## config.mk

```make
export PLATFORM = ihp-sg13g2
export DESIGN_NAME = clock_countdown_flat
export DESIGN_NICKNAME = d
export VERILOG_FILES = /design/src/rtl/clock_pkg.sv /design/src/rtl/clock_countdown_if.sv /design/src/rtl/tick_prescaler.sv /design/src/rtl/clock_countdown.sv /design/src/flat_wrapper.sv
export SDC_FILE = /design/constraint.sdc
export NUM_CORES = 1
export LEC_CHECK = 0
export ABC_AREA = 1
export BUFFER_PORTS_ARGS = -buffer_cell sg13g2_buf_4
export CAP_MARGIN = 20
export CORE_MARGIN = 20
export CORE_UTILIZATION = 55
export CTS_CLUSTER_DIAMETER = 120
export DETAILED_ROUTE_END_ITERATION = 8
export PLACE_DENSITY = 0.75
export RECOVER_POWER = 50
export SYNTH_ARGS = -nofsm -noshare
export SYNTH_HDL_FRONTEND = slang
export SYNTH_SLANG_ARGS = --single-unit
export TNS_END_PERCENT = 20
```

## constraint.sdc

```tcl
create_clock -name clk -period 2.9 [get_ports clk]
set_input_delay 0.58 -clock clk [delete_from_list [all_inputs] [get_ports clk]]
set_output_delay 0.58 -clock clk [all_outputs]
set_load 0.01 [all_outputs]
```

## src/rtl/clock_pkg.sv

```systemverilog
// Shared definitions for the board's quarter-second up/down counters:
// the countdown state type, the tick period constant and a counter-width helper.
package clock_pkg;

  typedef enum logic [1:0] {
    IDLE  = 2'd0,
    RUN   = 2'd1,
    PAUSE = 2'd2
  } state_t;

  // Clock cycles per quarter second at 125 MHz.
  localparam int TICK_QUARTER_SEC = 31250000;

  // A counter for n states needs clog2(n) bits, but never fewer than one.
  function automatic int cnt_width(input int n);
    return (n > 1) ? $clog2(n) : 1;
  endfunction

endpackage

```

## src/rtl/clock_countdown_if.sv

```systemverilog
// Control and status bundle of the countdown.
// Handshake: load is a single-cycle strobe that is always accepted (there is no ready);
// load_val is sampled only on that cycle. The outputs are all registered.
interface clock_countdown_if
  import clock_pkg::*;
#(
  parameter int WIDTH = 4
) ();

  logic             en;
  logic             load;
  logic [WIDTH-1:0] load_val;
  logic [WIDTH-1:0] out;
  logic             busy;
  logic             paused;
  logic             done;
  state_t           state;

  modport master (
    output en, load, load_val,
    input  out, busy, paused, done, state
  );

  modport slave (
    input  en, load, load_val,
    output out, busy, paused, done, state
  );

endinterface

```

## src/rtl/tick_prescaler.sv

```systemverilog
// Free-running divider: issues a one-cycle tick every TICK_CYCLES enabled cycles.
// clr restarts the period and takes priority over en.
module tick_prescaler
  import clock_pkg::*;
#(
  parameter int TICK_CYCLES = TICK_QUARTER_SEC
) (
  input  logic clk,
  input  logic rst,
  input  logic clr,
  input  logic en,
  output logic tick
);

  localparam int PW = cnt_width(TICK_CYCLES);
  localparam logic [PW-1:0] LAST = PW'(TICK_CYCLES - 1);

  logic [PW-1:0] cnt;

  // The tick fires in the same cycle the counter wraps.
  assign tick = en && (cnt == LAST);

  always_ff @(posedge clk) begin
    if (rst || clr) begin
      cnt <= '0;
    end else if (en) begin
      cnt <= tick ? '0 : cnt + PW'(1);
    end
  end

endmodule

```

## src/rtl/clock_countdown.sv

```systemverilog
// Loadable down-counter: decrements once per prescaled tick while enabled and
// pulses done for one cycle when the count reaches zero.
module clock_countdown
  import clock_pkg::*;
#(
  parameter int TICK_CYCLES = TICK_QUARTER_SEC,
  parameter int WIDTH       = 4
) (
  input logic              clk,
  input logic              rst,
  clock_countdown_if.slave bus
);

  state_t           state, state_nxt;
  logic [WIDTH-1:0] out_q, out_nxt;
  logic             done_q, done_nxt;
  logic             busy_q, paused_q;
  logic             pre_en, pre_clr, tick;

  // The prescaler only runs while a countdown is active; IDLE ignores en.
  assign pre_en = bus.en && (state != IDLE);

  tick_prescaler #(
    .TICK_CYCLES(TICK_CYCLES)
  ) u_prescaler (
    .clk (clk),
    .rst (rst),
    .clr (pre_clr),
    .en  (pre_en),
    .tick(tick)
  );

  always_ff @(posedge clk) begin
    if (rst) begin
      state    <= IDLE;
      out_q    <= '0;
      done_q   <= 1'b0;
      busy_q   <= 1'b0;
      paused_q <= 1'b0;
    end else begin
      state    <= state_nxt;
      out_q    <= out_nxt;
      done_q   <= done_nxt;
      busy_q   <= (state_nxt != IDLE);
      paused_q <= (state_nxt == PAUSE);
    end
  end

  always_comb begin
    state_nxt = state;
    out_nxt   = out_q;
    done_nxt  = 1'b0;
    pre_clr   = 1'b0;

    if (bus.load) begin
      // A load overrides any tick in the same cycle.
      out_nxt = bus.load_val;
      pre_clr = 1'b1;
      if (bus.load_val != '0) begin
        state_nxt = bus.en ? RUN : PAUSE;
      end else begin
        state_nxt = IDLE;
        done_nxt  = 1'b1;
      end
    end else begin
      unique case (state)
        RUN, PAUSE: begin
          state_nxt = bus.en ? RUN : PAUSE;
          if (tick) begin
            out_nxt = out_q - WIDTH'(1);
            if (out_q == WIDTH'(1)) begin
              state_nxt = IDLE;
              done_nxt  = 1'b1;
              pre_clr   = 1'b1;
            end
          end
        end
        default: state_nxt = IDLE;
      endcase
    end
  end

  assign bus.out    = out_q;
  assign bus.done   = done_q;
  assign bus.busy   = busy_q;
  assign bus.paused = paused_q;
  assign bus.state  = state;

endmodule

```

## src/flat_wrapper.sv

```systemverilog
// flat-port wrapper written by rule: the top's interface ports become plain ports
module clock_countdown_flat import clock_pkg::*;
#(
  parameter int TICK_CYCLES = TICK_QUARTER_SEC,
  parameter int WIDTH       = 4
)
  (clk, rst, bus_en, bus_load, bus_load_val, bus_out, bus_busy, bus_paused, bus_done, bus_state);
  clock_countdown_if #(.WIDTH(WIDTH)) bus_i ();
  input logic clk;
  input logic rst;
  input wire logic [$bits(bus_i.en)-1:0] bus_en;
  input wire logic [$bits(bus_i.load)-1:0] bus_load;
  input wire logic [$bits(bus_i.load_val)-1:0] bus_load_val;
  output wire logic [$bits(bus_i.out)-1:0] bus_out;
  output wire logic [$bits(bus_i.busy)-1:0] bus_busy;
  output wire logic [$bits(bus_i.paused)-1:0] bus_paused;
  output wire logic [$bits(bus_i.done)-1:0] bus_done;
  output wire logic [$bits(bus_i.state)-1:0] bus_state;
  assign bus_i.en = bus_en;
  assign bus_i.load = bus_load;
  assign bus_i.load_val = bus_load_val;
  assign bus_out = bus_i.out;
  assign bus_busy = bus_i.busy;
  assign bus_paused = bus_i.paused;
  assign bus_done = bus_i.done;
  assign bus_state = bus_i.state;
  clock_countdown #(.TICK_CYCLES(TICK_CYCLES), .WIDTH(WIDTH)) u_core (.clk(clk), .rst(rst), .bus(bus_i));
endmodule
```

### After elaboration in Yosys (flattened, before gate mapping)

Cells that the tools add are included.

* bits in read-only memories: 0
* input port bits: 8
* memories: 0
* flip-flop bits (word level): 34
* RAM bits: 0
* output and inout port bits: 9
* bits in latches: 0
* logic and storage cells: 39

* divide/modulo/power cells: 0
* $lt $le $gt $ge: 0
* multiplexer cells: 16
* multipliers: 0
* eq/ne operators: 5
* bitwise gates (word level): 0
* reduce and logical (&&, ||, !) cells: 10
* shifts and indexed selects: 0
* $add $sub $neg: 2

Operators by type and width (count)
* $add 25x1->25 const B: 1
* $eq 25x25->1 const B: 1
* $mux 25: 1
* $mux 2: 6
* $mux 4: 3
* $reduce_bool 2->1: 4
* $mux 1: 6
* $eq 2x2->1 const B: 2
* $eq 4x1->1 const B: 1
* $reduce_bool 4->1: 1
* $sub 4x1->4 const B: 1
* $eq 2x1->1 const B: 1
* $logic_and 1x1->1: 2
* $reduce_and 2->1: 1
* $reduce_or 2->1: 1
* $logic_or 1x1->1: 1

### Longest topological paths before layout

* depth after elaboration: 7
* depth in mapped cells: 11
* mapped depth without buffers: 11

### Cells and area by module

Synthesis repeated with hierarchy kept, for this count alone.

* cell total of the unflattened synthesis: 233
* area, all modules: 3275.0 µm²

By module, submodules not included
* tick_prescaler: sequential area each 1224.7 µm², instances 1, area an instance 2371.4 µm², cells each 165
* clock_countdown: sequential area each 391.9 µm², instances 1, area an instance 903.6 µm², cells each 68

### Worst setup path before layout

OpenSTA, ideal clock, no wires.

* path kind: input port to flip-flop
* from: input port bus_en
* to: register u_core.u_prescaler.cnt[5]
* buffers on the path: 3
* arrival time: 1.438 ns
* slack: 1.333 ns
* data required time: 2.771 ns
* stages on the path: 10
* setup time: 0.129 ns
* cells stage by stage: o21ai_1 buf_1 inv_1 nand3_1 nor2_1 nand3_1 nand2_1 buf_2 buf_1 nor3_1

* word-level cells in the longest chain between the ends: 6
* elaborated cells between the ends (all ways): 7
* those cells by class: 4 x mux; 3 x reduce/logical

Ends and longest elaborated chain
* start, declared: line flat_wrapper.sv:11 `input wire logic [$bits(bus_i.en)-1:0] bus_en;`
* $logic_and 1x1->1 (*): line clock_countdown.sv:21 `assign pre_en = bus.en && (state != IDLE);`
* $logic_and 1x1->1: line tick_prescaler.sv:21 `assign tick = en && (cnt == LAST);`
* $mux 1: line clock_countdown.sv:69 `if (tick) begin`
* $mux 1: line clock_countdown.sv:66 `unique case (state)`
* $mux 1: line clock_countdown.sv:55 `if (bus.load) begin`
* $logic_or 1x1->1: line tick_prescaler.sv:24 `if (rst || clr) begin`
* end signal, assigned: line tick_prescaler.sv:27 `cnt <= tick ? '0 : cnt + PW'(1);`
* end, declared: line tick_prescaler.sv:18 `logic [PW-1:0] cnt;`

Every way passes the cells marked *; elsewhere a longest branch is shown, timed or not.
A chain may end at the register's enable or synchronous reset.

### Worst setup path in the final report

* from: input port bus_en
* to: register u_core.u_prescaler.cnt[4]

The elaborated chain is that of the path after synthesis.

==> flow_summary.ini <==
[floorplanning]
core-area_um2 = 5580
fp.dieW_um = 118
start_util = 0.603
dieArea_um2 = 14000
nWellTaps = 0
die-height_um = 118
rows = 19
ios = 17

[yosys]
synth_comb_area_leader = simple AND/OR/NAND/NOR gates
yosysUniqueCellTypes = 24
synth-compound-area-share = 0.0797
synth_ff_type = dfrbpq_1
synthCells = 246
synth_seq_cells = 33
synthSimpleGateAreaFrac = 0.358
synth_area_leaders = dfrbpq_1 (48%), nor2_1 (8.2%), nor3_1 (7.0%), nand2_1 (6.9%), inv_1 (5.3%)
ys.warnings.count = 1
synth_top_area_frac = 0.480
syn_area_um2 = 3370
synth_xor_area_frac = 0.0129
synth_mux_area_frac = 0
syn_area_per_cell_um2 = 13.7
synth_top_area_cell = dfrbpq_1
synth_seq_area_share = 0.480

[clock_tree]
cts_hold_buf = 0
cts_setup_buffers = 0
numCtsBuffers = 9
post_cts_resized = 0
clk_pin_slew_ns = 0.04
clk_latency_ns = 0.22
cts_sinks = 33
cts_tree = done
clk_path_buf_depth = 2
root_buffer = buf_4
ctsHtreeMaxLevel = 3

[worst_setup_path]
cp-end-kind = register
crit_fanout = 8
worstPathArrival_ns = 1.76
path_cells = buf_1 > o21ai_1 > inv_1 > nand3_1 > nor2_1 > nand3_1 > nand2_1 > buf_1 > nor2_1 > inv_1 > nor3_1
cp_slowest_cell = buf_1
worstSetupStartpointType = primary input
crit_required_ns = 2.98
critPathKind = primary input to register
max_stage_delay_ns = 0.20

[drt]
viasPerCell = 5.43
firstDrtPassIters = 4
antenna_left = 0
drc = 0
drtIter0Drc = 151
wl_mm = 5.51
wl_per_cell_um = 17.8
via_count = 1678

[sta]
finalCritPeriodShare = 0.578
grt_setup_unrepaired = false
fmax_ghz = 0.597
drv_fanout = 0
worst_slack_ns = 1.22
worst_pin_slew_ns = 0.296
fin_tns_setup_ns = 0
layout_min_cycle_time_ns = 1.68
final_max_slew_viol_count = 0
finClkSkew_ns = 0.00420
setup_violations = 0
slew-limit-headroom = 0.882
hold_viol = 0

[global_routing]
overflow = 0
grt_pass1_vias = 1707
antenna_found_initial = 0
grt_max_degree = 9
grt_pass1_wl_mm = 9.26
grt_usage = 0.0578

[final_layout]
syn_to_final_growth_pct = 17.5
final_cell_mix = inv_1 (40), nor2_1 (38), dfrbpq_1 (33), tiehi (33), nand2_1 (32)
layout_commonest_cell = inv_1
drive_gt1_frac = 0.0680
nets = 312
antenna_cells = 0
num-fill-cells = 296

[job]
max-cap-violations = 0

[run_status]
status = completed

[place]
place_hpwl_mm = 4.44
port_buffers = 16
pre_cts_slack_ns = 1.03
gp_congestion = 0.488

[power]
total_power_mw = 0.904
leakagePower_nw = 111
ir_drop_uv = 1540
power.density_nw_per_um2 = 229

[min_path]
hp-class = register to register
-- metrics by stage --
step / utilization / area [um^2] / hold slack [ns] / std cells
finish: 0.708 / 3960 / 0.295 / 309
global route: 0.708 / 3960 / 0.314 / 309
CTS: 0.715 / 3990 / 0.294 / 309
detailed placement: 0.685 / 3820 / 0.281 / 293
global placement: 0.685 / 3820 / 0.277 / 293
floorplan: - / 3600 / 0.265 / 278
-- metal layers --
| metal | routed length [um] | global-route usage | share of wire |
|---|---|---|---|
| Metal2 | 2680 | 0.139 | 0.49 |
| Metal3 | 2540 | 0.0974 | 0.46 |
| Metal4 | 269 | 0 | 0.049 |
| Metal5 | 15 | 0 | 0.0027 |
-- cells in the mapped netlist (4+ instances only) --
cell type  number
nor2_1         38
a21oi_1        16
inv_1          33
nand2b_1        4
nor2b_1         7
nand3_1        14
nor4_1          8
nor3_1         26
o21ai_1         6
a22oi_1         5
nand2_1        32
dfrbpq_1       33
buf_1           5
-- state kept, by name (all words and copies together) (netlist names) --
name / flops
u_core.bus.busy: 1
u_core.bus.done: 1
u_core.bus.state: 2
u_core.u_prescaler.cnt: 25
u_core.bus.out: 4
-- critical path: cells and delay by family --
kind | cells | cell delay (ns)
AOI/OAI and AO/OA | 1 | 0.06
buffers and inverters | 4 | 0.52
and+or+nand+nor | 6 | 0.59
-- report_power, final --
part           switching (mW)  total [mW]  internal (mW)
registers             0.00409       0.627          0.623
clock network           0.106       0.227          0.121
logic                  0.0311      0.0501         0.0189
total                   0.142       0.904          0.763
-- worst paths after layout --
| check | startpoint | endpoint | slack (ns) | depth (start not counted) |
|---|---|---|---|---|
| max | bus_en | u_core.u_prescaler.cnt[4] | 1.22 | 11 |
| max reg2reg | u_core.u_prescaler.cnt[7] | u_core.u_prescaler.cnt[24] | 1.31 | 9 |
| min | u_core.u_prescaler.cnt[23] | u_core.u_prescaler.cnt[23] | 0.29 | 2 |
| min reg2reg | u_core.u_prescaler.cnt[23] | u_core.u_prescaler.cnt[23] | 0.29 | 2 |
-- layout make-up --
cell class / instances / area, um^2 / share of cell area
Multi-Input combinational cell: 173 / 1520 / 0.384
Tie cell: 33 / 240 / 0.0606
Clock buffer: 9 / 131 / 0.0330
Inverter: 33 / 180 / 0.0454
Sequential cell: 33 / 1620 / 0.409
Timing Repair Buffer: 21 / 232 / 0.0587
Clock inverter: 7 / 38.1 / 0.00963
-- logic make-up (layout without fill, tap and decap cells) --
logic type             after synthesis  in the layout
AND/OR/NAND/NOR                    142            142
buffers and inverters               39             70
flip-flops                          33             33
AO/OA/AOI/OAI                       28             28
XOR/XNOR                             3              3
other                                1             33
No activity file was read; power rests on OpenSTA's default activity.
